===== config.mk =====
export PLATFORM = ihp-sg13g2
export DESIGN_NAME = pll_band_cal
export DESIGN_NICKNAME = d
export VERILOG_FILES = /design/src/rtl/pll_pkg.sv /design/src/rtl/pll_edge_sync.sv /design/src/rtl/pll_band_cal.sv
export SDC_FILE = /design/constraint.sdc
export NUM_CORES = 1
export LEC_CHECK = 0
export ABC_AREA = 1
export BUFFER_PORTS_ARGS = -buffer_cell sg13g2_buf_4
export CORE_MARGIN = 25
export CORE_UTILIZATION = 60
export CTS_CLUSTER_SIZE = 8
export DETAILED_ROUTE_END_ITERATION = 10
export GPL_TIMING_DRIVEN = 0
export PLACE_DENSITY = 0.83
export REMOVE_ABC_BUFFERS = 1
export SYNTH_ARGS = -nofsm -noshare
export SYNTH_HDL_FRONTEND = slang
export SYNTH_SLANG_ARGS = --single-unit
export TNS_END_PERCENT = 50

===== constraint.sdc =====
create_clock -name clk -period 4.7 [get_ports clk]
set_clock_uncertainty 0.15 [all_clocks]
set_input_delay 0.47 -clock clk [delete_from_list [all_inputs] [get_ports clk]]
set_output_delay 0.47 -clock clk [all_outputs]
set_load 0.01 [all_outputs]

===== src/rtl/pll_pkg.sv =====
// Shared types for the VCO band-calibration controller: FSM states and band select.
package pll_pkg;

  localparam int NUM_BANDS = 4;

  typedef logic [1:0] band_t;

  localparam band_t LAST_BAND = band_t'(NUM_BANDS - 1);

  typedef enum logic [2:0] {
    ST_IDLE,
    ST_SETTLE,
    ST_MEASURE,
    ST_EVAL,
    ST_DONE
  } state_t;

endpackage


===== src/rtl/pll_edge_sync.sv =====
// Synchronizes the asynchronous VCO square wave into clk and emits a one-cycle rising-edge pulse.
// Edge-to-pulse latency is SYNC_STAGES cycles; free-running, no flow control.
module pll_edge_sync #(
  parameter int SYNC_STAGES = 2
) (
  input  logic clk,
  input  logic rst_n,
  input  logic vco_in,
  output logic rise
);

  logic [SYNC_STAGES-1:0] sync_q;
  logic                   prev_q;

  always_ff @(posedge clk or negedge rst_n) begin
    if (!rst_n) begin
      sync_q <= '0;
      prev_q <= 1'b0;
    end else begin
      sync_q <= {sync_q[SYNC_STAGES-2:0], vco_in};
      prev_q <= sync_q[SYNC_STAGES-1];
    end
  end

  assign rise = sync_q[SYNC_STAGES-1] & ~prev_q;

endmodule


===== src/rtl/pll_band_cal.sv =====
// Band calibration: per band settle, count VCO edges over a gate window, pick the lowest band meeting target.
// Per band SETTLE_CYC+G+1 cycles; start is ignored while busy, ena low aborts to IDLE.
module pll_band_cal
  import pll_pkg::*;
#(
  parameter int CNT_W       = 16,
  parameter int GATE_W      = 16,
  parameter int SETTLE_CYC  = 64,
  parameter int SYNC_STAGES = 2
) (
  input  logic              clk,
  input  logic              rst_n,
  input  logic              ena,
  input  logic              vco_in,
  input  logic              start,
  input  logic [GATE_W-1:0] gate_cycles,
  input  logic [CNT_W-1:0]  target,
  output logic [1:0]        band,
  output logic [CNT_W-1:0]  count,
  output logic              busy,
  output logic              done,
  output logic              locked,
  output logic              overflow
);

  localparam int SET_W = $clog2(SETTLE_CYC + 1);
  localparam int TMR_W = (GATE_W > SET_W) ? GATE_W : SET_W;
  localparam logic [TMR_W-1:0] SETTLE_LAST = TMR_W'(SETTLE_CYC - 1);
  localparam logic [CNT_W-1:0] CNT_MAX     = '1;

  state_t             state, next;
  logic [TMR_W-1:0]   tmr, gate_last;
  logic [GATE_W-1:0]  gate_q;
  logic [CNT_W-1:0]   target_q, edge_cnt;
  logic               edge_ovf, rise, meet;
  band_t              band_q;

  pll_edge_sync #(.SYNC_STAGES(SYNC_STAGES)) u_sync (
    .clk    (clk),
    .rst_n  (rst_n),
    .vco_in (vco_in),
    .rise   (rise)
  );

  // A zero gate still measures for one cycle.
  assign gate_last = (gate_q == '0) ? '0 : TMR_W'(gate_q) - TMR_W'(1);
  assign meet      = (edge_cnt >= target_q);

  assign band = band_q;
  assign busy = (state != ST_IDLE);
  assign done = (state == ST_DONE);

  always_ff @(posedge clk or negedge rst_n) begin
    if (!rst_n) state <= ST_IDLE;
    else        state <= next;
  end

  always_comb begin
    next = state;
    case (state)
      ST_IDLE:    if (start && ena) next = ST_SETTLE;
      ST_SETTLE:  if (!ena) next = ST_IDLE;
                  else if (tmr == SETTLE_LAST) next = ST_MEASURE;
      ST_MEASURE: if (!ena) next = ST_IDLE;
                  else if (tmr == gate_last) next = ST_EVAL;
      ST_EVAL:    if (!ena) next = ST_IDLE;
                  else if (meet || band_q == LAST_BAND) next = ST_DONE;
                  else next = ST_SETTLE;
      ST_DONE:    next = ST_IDLE;
      default:    next = ST_IDLE;
    endcase
  end

  // Shared settle/gate timer restarts on every state change.
  always_ff @(posedge clk or negedge rst_n) begin
    if (!rst_n)               tmr <= '0;
    else if (next != state)   tmr <= '0;
    else if (state != ST_IDLE) tmr <= tmr + TMR_W'(1);
  end

  always_ff @(posedge clk or negedge rst_n) begin
    if (!rst_n) begin
      edge_cnt <= '0;
      edge_ovf <= 1'b0;
    end else if (state != ST_MEASURE && next == ST_MEASURE) begin
      edge_cnt <= '0;
      edge_ovf <= 1'b0;
    end else if (state == ST_MEASURE && rise) begin
      if (edge_cnt == CNT_MAX) edge_ovf <= 1'b1;
      else                     edge_cnt <= edge_cnt + CNT_W'(1);
    end
  end

  always_ff @(posedge clk or negedge rst_n) begin
    if (!rst_n) begin
      band_q   <= '0;
      count    <= '0;
      locked   <= 1'b0;
      overflow <= 1'b0;
      gate_q   <= '0;
      target_q <= '0;
    end else if (state != ST_IDLE && !ena) begin
      locked <= 1'b0;
    end else begin
      case (state)
        ST_IDLE: if (start && ena) begin
          gate_q   <= gate_cycles;
          target_q <= target;
          band_q   <= '0;
          locked   <= 1'b0;
        end
        ST_EVAL: begin
          count    <= edge_cnt;
          overflow <= edge_ovf;
          if (meet)                    locked <= 1'b1;
          else if (band_q != LAST_BAND) band_q <= band_q + band_t'(1);
        end
        default: ;
      endcase
    end
  end

endmodule

==> results by group, run 1 <==
Synth
  – Mapped Cells: 588
  – Mapped Avg Cell Area: 14.8 um2
  – #FFs+latches synth: 91
  – Sequential share of the synthesized area: 0.512
  – Mapped Area: 8700 um2
  – Synth warn: 1
  – Distinct cells, synth: 30

Finish
  – Multi-input logic area: 3660 um2
  – Nets@finish: 727
  – Register area: 4460 um2
  – Ant diodes: 0
  – Non-Filler Instances: 693
  – Most frequent cells in the layout: nor2_1 (117), dfrbpq_1 (91), nand2_1 (86), inv_1 (75), buf_4 (59)
  – Share of cells above drive strength 1: 0.133
  – Fillers: 629
  – Area Overhead vs Synth: 15.8%
  – Commonest non-fill, non-tap cell in the layout: nor2_1

Min path
  – Worst min path class: register to register

Die
  – Starting density of the core: 0.619
  – Core Rows: 31
  – Die area: 29000 um2
  – Die Y-Extent: 170 um
  – Top Ports: 59
  – Tap Cells: 0
  – Total core area: 14100 um2
  – Die X: 170 um

Run
  – Max Cap Viol: 0

Clock network
  – Clk slew on worst S/H paths: 0.04 ns
  – Clock root cell: buf_4
  – CTS Buf Count: 17
  – Clock buffer depth: 2
  – # clock sinks: 91
  – H-Tree Depth: 4
  – Setup bufs post-CTS: 0
  – Hold buffers post-CTS: 0
  – Latest clock arrival within the worst-skew pair: 0.33 ns
  – Post-cts resize count: 0
  – CTS tree: done

Critical path
  – R2R Path Start: gate_q[0]
  – CP Class: register to register
  – Worst EP arrival: 2.74 ns
  – Worst setup path endpoint: tmr[3]
  – Startpoint type of the worst setup path: register
  – FF-to-FF setup slack: 2.00 ns
  – CP Data Required Time: 4.75 ns
  – Crit. Startpoint: gate_q[0]
  – R2R cell count: 20
  – Worst R2R End: tmr[3]
  – CP max FO: 8
  – CP Capture Type: register

Routing
  – Metal3 WL post-DR: 6.45 mm
  – Vias/cell: 5.91
  – Iteration count of the initial detailed-routing pass: 4
  – Routed len/inst: 22.3 um
  – Metal4 WL: 711 um
  – Vias: 4097
  – Metal2 WL: 8.27 mm
  – Antenna Nets Post-Route: 0
  – Initial DRC count: 228
  – Drt total wl: 15.4 mm
  – DRC viols: 0

Placed design
  – GPL Wtd Cong: 0.502
  – I/O Buffers: 58
  – Cells after DPL: 671
  – Post-DP HPWL: 12.5 mm

Timing
  – Slew Limit Fails: 0
  – Fin crit share: 0.574
  – Slew @ Worst Pin: 0.275 ns
  – RSZ-0062 raised after global routing: false
  – Max-fanout violation count: 1
  – FMAX: 371 MHz
  – Slew Limit Headroom: 0.890
  – Minimum clock period: 2.70 ns
  – Final hold violation count: 0
  – Final setup violation count: 0
  – Setup TNS: 0 ns

Run status
  – Failing checks: fanout limit
  – Run status: finished, violations left

GRT
  – Total congestion overflow: 0
  – Global-route wire length before repair: 25.6 mm
  – Largest net degree at the start of global routing: 17
  – Vias in the first global route: 4075
  – Initial antenna violation count: 0
  – Total GRT Usage: 0.0758

Power and ir drop
  – Power Density: 179 nW/um2
  – Maximum vdd drop: 2030 uV
  – Leak: 317 nW
==> synth_stat cells (all sizes together) <==
master	instances	area share
a21oi	45	0.047
a221oi	2	0.0033
a22oi	9	0.011
and2	3	0.0031
and3	1	0.0015
buf	15	0.020
dfrbpq	91	0.51
inv	74	0.047
mux2	14	0.029
nand2	90	0.077
nand2b	10	0.010
nand3	30	0.031
nand3b	5	0.0073
nand4	9	0.011
nor2	121	0.10
nor2b	8	0.0088
nor3	36	0.040
nor4	5	0.0063
o21ai	5	0.0052
xnor2	14	0.023
xor2	1	0.0017
==> per-stage QoR <==
stage	power, mW	hold WS (ns)	worst slack [ns]	utilization	cell area [um2]
final	1.81	0.0621	2.00	0.717	10100
after global routing	1.88	0.0377	1.66	0.717	10100
after CTS	1.81	0.0634	2.00	0.717	10100
after detailed placement	1.36	0.0545	2.02	0.687	9660
after global placement	1.35	0.0348	1.47	0.666	9370
after floorplan	1.28	0.0336	2.17	-	8530
==> power breakdown <==
part	total (mW)	switching (mW)	internal, mW
Sequential	1.14	0.0328	1.10
Clock	0.452	0.192	0.260
Combinational	0.218	0.116	0.102
Total	1.81	0.341	1.47
==> final cells by class <==
| class | instances | share of cell area |
|---|---|---|
| multi-input cells | 408 | 0.363 |
| flip-flops and latches | 91 | 0.442 |
| clock inverters | 5 | 0.00270 |
| clock buffers | 17 | 0.0389 |
| repair buffers | 98 | 0.112 |
| inverters | 74 | 0.0407 |
==> sequential cells by signal, summed over array words and instances (netlist names), 2 cells and up <==
signal,count
count,16
gate_q,16
u_sync.sync_q,2
edge_cnt,16
band,2
target_q,16
tmr,16
state,3
==> how the worst min path moves through the flow <==
stage / startpoint / endpoint / slack, ns / depth (start not counted)
2_1_floorplan: u_sync.sync_q[0] / u_sync.sync_q[1] / 0.03 / 0
3_3_place_gp: u_sync.sync_q[0] / u_sync.sync_q[1] / 0.03 / 0
3_5_place_dp: u_sync.sync_q[0] / u_sync.sync_q[1] / 0.05 / 0
4_1_cts: u_sync.sync_q[0] / u_sync.sync_q[1] / 0.06 / 0
5_1_grt: vco_in / u_sync.sync_q[0] / 0.04 / 1
6_report: u_sync.sync_q[0] / u_sync.sync_q[1] / 0.06 / 0
==> worst max-delay path: stages (launching register included) <==
cell and delay (ns):
dfrbpq_1 0.22, nor2_2 0.10, nand4_1 0.21, nor3_2 0.20
nand3_1 0.11, buf_1 0.12, buf_1 0.15, nand2_1 0.06
xor2_1 0.13, nand2_1 0.06, nor2_1 0.10, nand3_1 0.12
nor2_1 0.09, nand2_1 0.07, nor2_2 0.07, nor3_2 0.04
nor2_2 0.07, nand2_2 0.07, buf_1 0.16, buf_1 0.17
nor3_1 0.10
==> logic make-up after synthesis <==
| group | synth area share |
|---|---|
| AO/OA/AOI/OAI | 0.0667 |
| XOR/XNOR | 0.0250 |
| buffers and inverters | 0.0675 |
| flip-flops | 0.512 |
| multiplexers | 0.0294 |
| AND/OR/NAND/NOR | 0.299 |
==> per-layer routing <==
metal | GRT usage | vias to the layer above | part of all wire
Metal5 | 0 | - | 0
Metal4 | 0.00375 | 0 | 0.046
Metal3 | 0.113 | 123 | 0.42
Metal2 | 0.197 | 1796 | 0.54
Metal1 | - | 2178 | -
(Power assumes the default switching activity.)
==> run 2, diff against run 1 <==
--- a/config.mk
+++ b/config.mk
@@ -8,11 +8,11 @@
 export ABC_AREA = 1
 export BUFFER_PORTS_ARGS = -buffer_cell sg13g2_buf_4
 export CORE_MARGIN = 25
-export CORE_UTILIZATION = 60
+export CORE_UTILIZATION = 58
 export CTS_CLUSTER_SIZE = 8
 export DETAILED_ROUTE_END_ITERATION = 10
 export GPL_TIMING_DRIVEN = 0
-export PLACE_DENSITY = 0.83
+export PLACE_DENSITY = 0.8
 export REMOVE_ABC_BUFFERS = 1
 export SYNTH_ARGS = -nofsm -noshare
 export SYNTH_HDL_FRONTEND = slang
==> constraint.sdc (replaced) <==
create_clock -name clk -period 2.7 [get_ports clk]
set_clock_uncertainty 0.15 [all_clocks]
set_input_delay 0.27 -clock clk [delete_from_list [all_inputs] [get_ports clk]]
set_output_delay 0.27 -clock clk [all_outputs]
set_load 0.01 [all_outputs]
==> run 2 against run 1 <==
  * Highest routed layer is now Metal5
  * Via count is 4.7% higher
  * Register-to-register slack worse by 1.7 ns
  * Worst hold slack worse by 0.0086 ns
  * Count of clock-buffer cells in the layout stayed put
  * Cell count is 5.3% higher
  * The flow still finishes with violations (fanout limit)
  * Combinational power is 90% higher
  * Die area is 2.4% higher
  * Critical path depth is 1 lower
  * Global-route usage hardly changed
  * Final area is 5.7% higher
  * Power is 76% higher
  * Worst setup slack worse by 1.7 ns
  * Largest power group unchanged
==> results by group, run 2 (same netlist as run 1, synthesis figures left out) <==
Timing
  – Slew Limit Fails: 0 (unchanged)
  – Max-fanout violation count: 1 (unchanged)
  – Final setup violation count: 0 (unchanged)
  – Fin crit share: 0.891 (was 0.574)
  – Post-route setup slack: 0.295 ns (was 2.00 ns)
  – Setup TNS: 0 ns (unchanged)
  – Final hold violation count: 0 (unchanged)
  – Minimum clock period: 2.41 ns (was 2.70 ns)
  – Slew Limit Headroom: 0.878 (was 0.890)
  – Slew @ Worst Pin: 0.306 ns (was 0.275 ns)
  – FMAX: 416 MHz (was 371 MHz)

Power and ir drop
  – Clock share of power: 0.248 (was 0.250)
  – Power Density: 299 nW/um2 (was 179 nW/um2)
  – NetSw: 607 uW (was 341 uW)
  – Leak: 339 nW (was 317 nW)
  – Tot Pwr: 3.19 mW (was 1.81 mW)
  – Comb pwr share: 0.130 (was 0.121)
  – Reg power frac: 0.622 (was 0.629)
  – Cell internal pwr: 2.58 mW (was 1.47 mW)
  – Switching portion of total power: 0.190 (was 0.189)
  – Maximum vdd drop: 6090 uV (was 2030 uV)

Critical path
  – Worst EP arrival: 2.45 ns (was 2.74 ns)
  – Worst R2R End: tmr[6] (was tmr[3])
  – CP Data Required Time: 2.75 ns (was 4.75 ns)
  – CP max FO: 8 (unchanged)
  – R2R Path Start: gate_q[0] (unchanged)
  – Startpoint type of the worst setup path: register (unchanged)
  – R2R cell count: 19 (was 20)
  – CP Class: register to register (unchanged)
  – FF-to-FF setup slack: 0.29 ns (was 2.00 ns)
  – CP Capture Type: register (unchanged)

Routing
  – Metal3 WL post-DR: 6.31 mm (was 6.45 mm)
  – Metal4 WL: 659 um (was 711 um)
  – Vias: 4291 (was 4097)
  – Metal2 WL: 9.16 mm (was 8.27 mm)
  – Antenna Nets Post-Route: 0 (unchanged)
  – DRC viols: 0 (unchanged)
  – Vias/cell: 5.88 (was 5.91)
  – Routed len/inst: 22.1 um (was 22.3 um)
  – Initial DRC count: 316 (was 228)
  – Drt total wl: 16.1 mm (was 15.4 mm)
  – Iteration count of the initial detailed-routing pass: 4 (unchanged)

Clock network
  – Latest clock arrival within the worst-skew pair: 0.34 ns (was 0.33 ns)
  – Clock buffer depth: 2 (unchanged)
  – H-Tree Depth: 4 (unchanged)
  – Clock root cell: buf_4 (unchanged)
  – # clock sinks: 91 (unchanged)
  – Clk slew on worst S/H paths: 0.03 ns (was 0.04 ns)
  – CTS tree: done (unchanged)
  – CTS Buf Count: 17 (unchanged)

Placed design
  – I/O Buffers: 58 (unchanged)
  – Post-place setup slack: 0.0429 ns (was 2.02 ns)
  – GPL Wtd Cong: 0.468 (was 0.502)
  – Cells after DPL: 671 (unchanged)
  – Post-DP HPWL: 12.2 mm (was 12.5 mm)

GRT
  – Initial antenna violation count: 0 (unchanged)
  – Global-route wire length before repair: 26.0 mm (was 25.6 mm)
  – Total GRT Usage: 0.0755 (was 0.0758)
  – Total congestion overflow: 0 (unchanged)
  – Vias in the first global route: 4252 (was 4075)
  – Largest net degree at the start of global routing: 17 (unchanged)

Finish
  – Multi-input logic area: 3660 um2 (unchanged)
  – Fillers: 649 (was 629)
  – Share of cells above drive strength 1: 0.130 (was 0.133)
  – Register area: 4460 um2 (unchanged)
  – Area Overhead vs Synth: 22.4% (was 15.8%)
  – Nets@finish: 764 (was 727)
  – Non-Filler Instances: 730 (was 693)
  – Most frequent cells in the layout: nor2_1 (117), dfrbpq_1 (91), nand2_1 (86), inv_1 (75), buf_4 (60) (was nor2_1 (117), dfrbpq_1 (91), nand2_1 (86), inv_1 (75), buf_4 (59))
  – Commonest non-fill, non-tap cell in the layout: nor2_1 (unchanged)
  – Ant diodes: 0 (unchanged)

Die
  – Tap Cells: 0 (unchanged)
  – Total core area: 14700 um2 (was 14100 um2)
  – Die X: 173 um (was 170 um)
  – Die Y-Extent: 173 um (was 170 um)
  – Starting density of the core: 0.590 (was 0.619)
  – Die area: 29800 um2 (was 29000 um2)
  – Top Ports: 59 (unchanged)
  – Core Rows: 32 (was 31)

Min path
  – Worst hold path stage count: 0 (unchanged)
  – Worst Min Path Start: u_sync.sync_q[0] (unchanged)
  – Worst hold endpoint: u_sync.sync_q[1] (unchanged)
  – Worst min path class: register to register (unchanged)

Run status
  – Failing checks: fanout limit (unchanged)
  – Run status: finished, violations left (unchanged)

Run
  – Max Cap Viol: 0 (unchanged)
[run 2: changes by cell type in the layout (fill, tap and decap cells not counted)]
cell           delta
buf_4             +1
buf_2             +2
dlygate4sd3_1    +33
buf_1             +1
[run 2: layout make-up]
type                    count  area share
clock inverters             5     0.00255
flip-flops and latches     91       0.418
multi-input cells         408       0.343
inverters                  74      0.0385
clock buffers              17      0.0368
repair buffers            135       0.161
[run 2: power groups by stage]
stage	clock, mW	sequential, mW	combinational [mW]
6_report	0.790	1.98	0.415
3_3_place_gp	0	1.99	0.358
4_1_cts	0.806	1.98	0.412
5_1_grt	0.853	1.99	0.463
2_1_floorplan	0	1.98	0.247
3_5_place_dp	0	2.00	0.378
[run 2: critical path, stage by stage (launching register included)]
cell	delay, ns
dfrbpq_1	0.21
nor2_2	0.11
nand4_1	0.17
nor3_2	0.15
buf_1	0.11
buf_1	0.08
nand4_1	0.14
nor2_2	0.12
nand2_1	0.07
nand2_1	0.06
nand3_1	0.11
a21oi_1	0.11
nand3_1	0.10
nor2_2	0.08
nor3_2	0.04
nor2_2	0.07
nand2_2	0.07
buf_2	0.13
buf_4	0.11
nor3_1	0.09
[run 2: worst max path at each step]
stage,startpoint,endpoint,depth (start not counted)
2_1_floorplan,ena,locked,8
3_3_place_gp,ena,locked,9
3_5_place_dp,gate_q[0],tmr[3],20
4_1_cts,gate_q[0],tmr[2],20
5_1_grt,gate_q[0],tmr[6],20
6_report,gate_q[0],tmr[6],19
[run 2: what timing repair did]
item	CTS	global route
resized for setup	0	4
setup endpoints to repair	0	18
endpoints found under the hold margin	33	0
hold buffers	33	0
setup buffers	0	4
[run 2: per-stage QoR]
step,util,area [um2],hold slack (ns)
2_1_floorplan,-,8530,0.0336
3_3_place_gp,0.635,9370,0.0470
3_5_place_dp,0.655,9660,0.0465
4_1_cts,0.720,10600,0.0535
5_1_grt,0.723,10700,0.0537
6_report,0.723,10700,0.0535
[run 2: metal layers]
layer | up-vias | part of all wire | global-route usage
Metal5 | - | 0.00068 | 0
Metal4 | 6 | 0.041 | 0
Metal3 | 121 | 0.39 | 0.107
Metal2 | 1909 | 0.57 | 0.207
Metal1 | 2255 | - | -
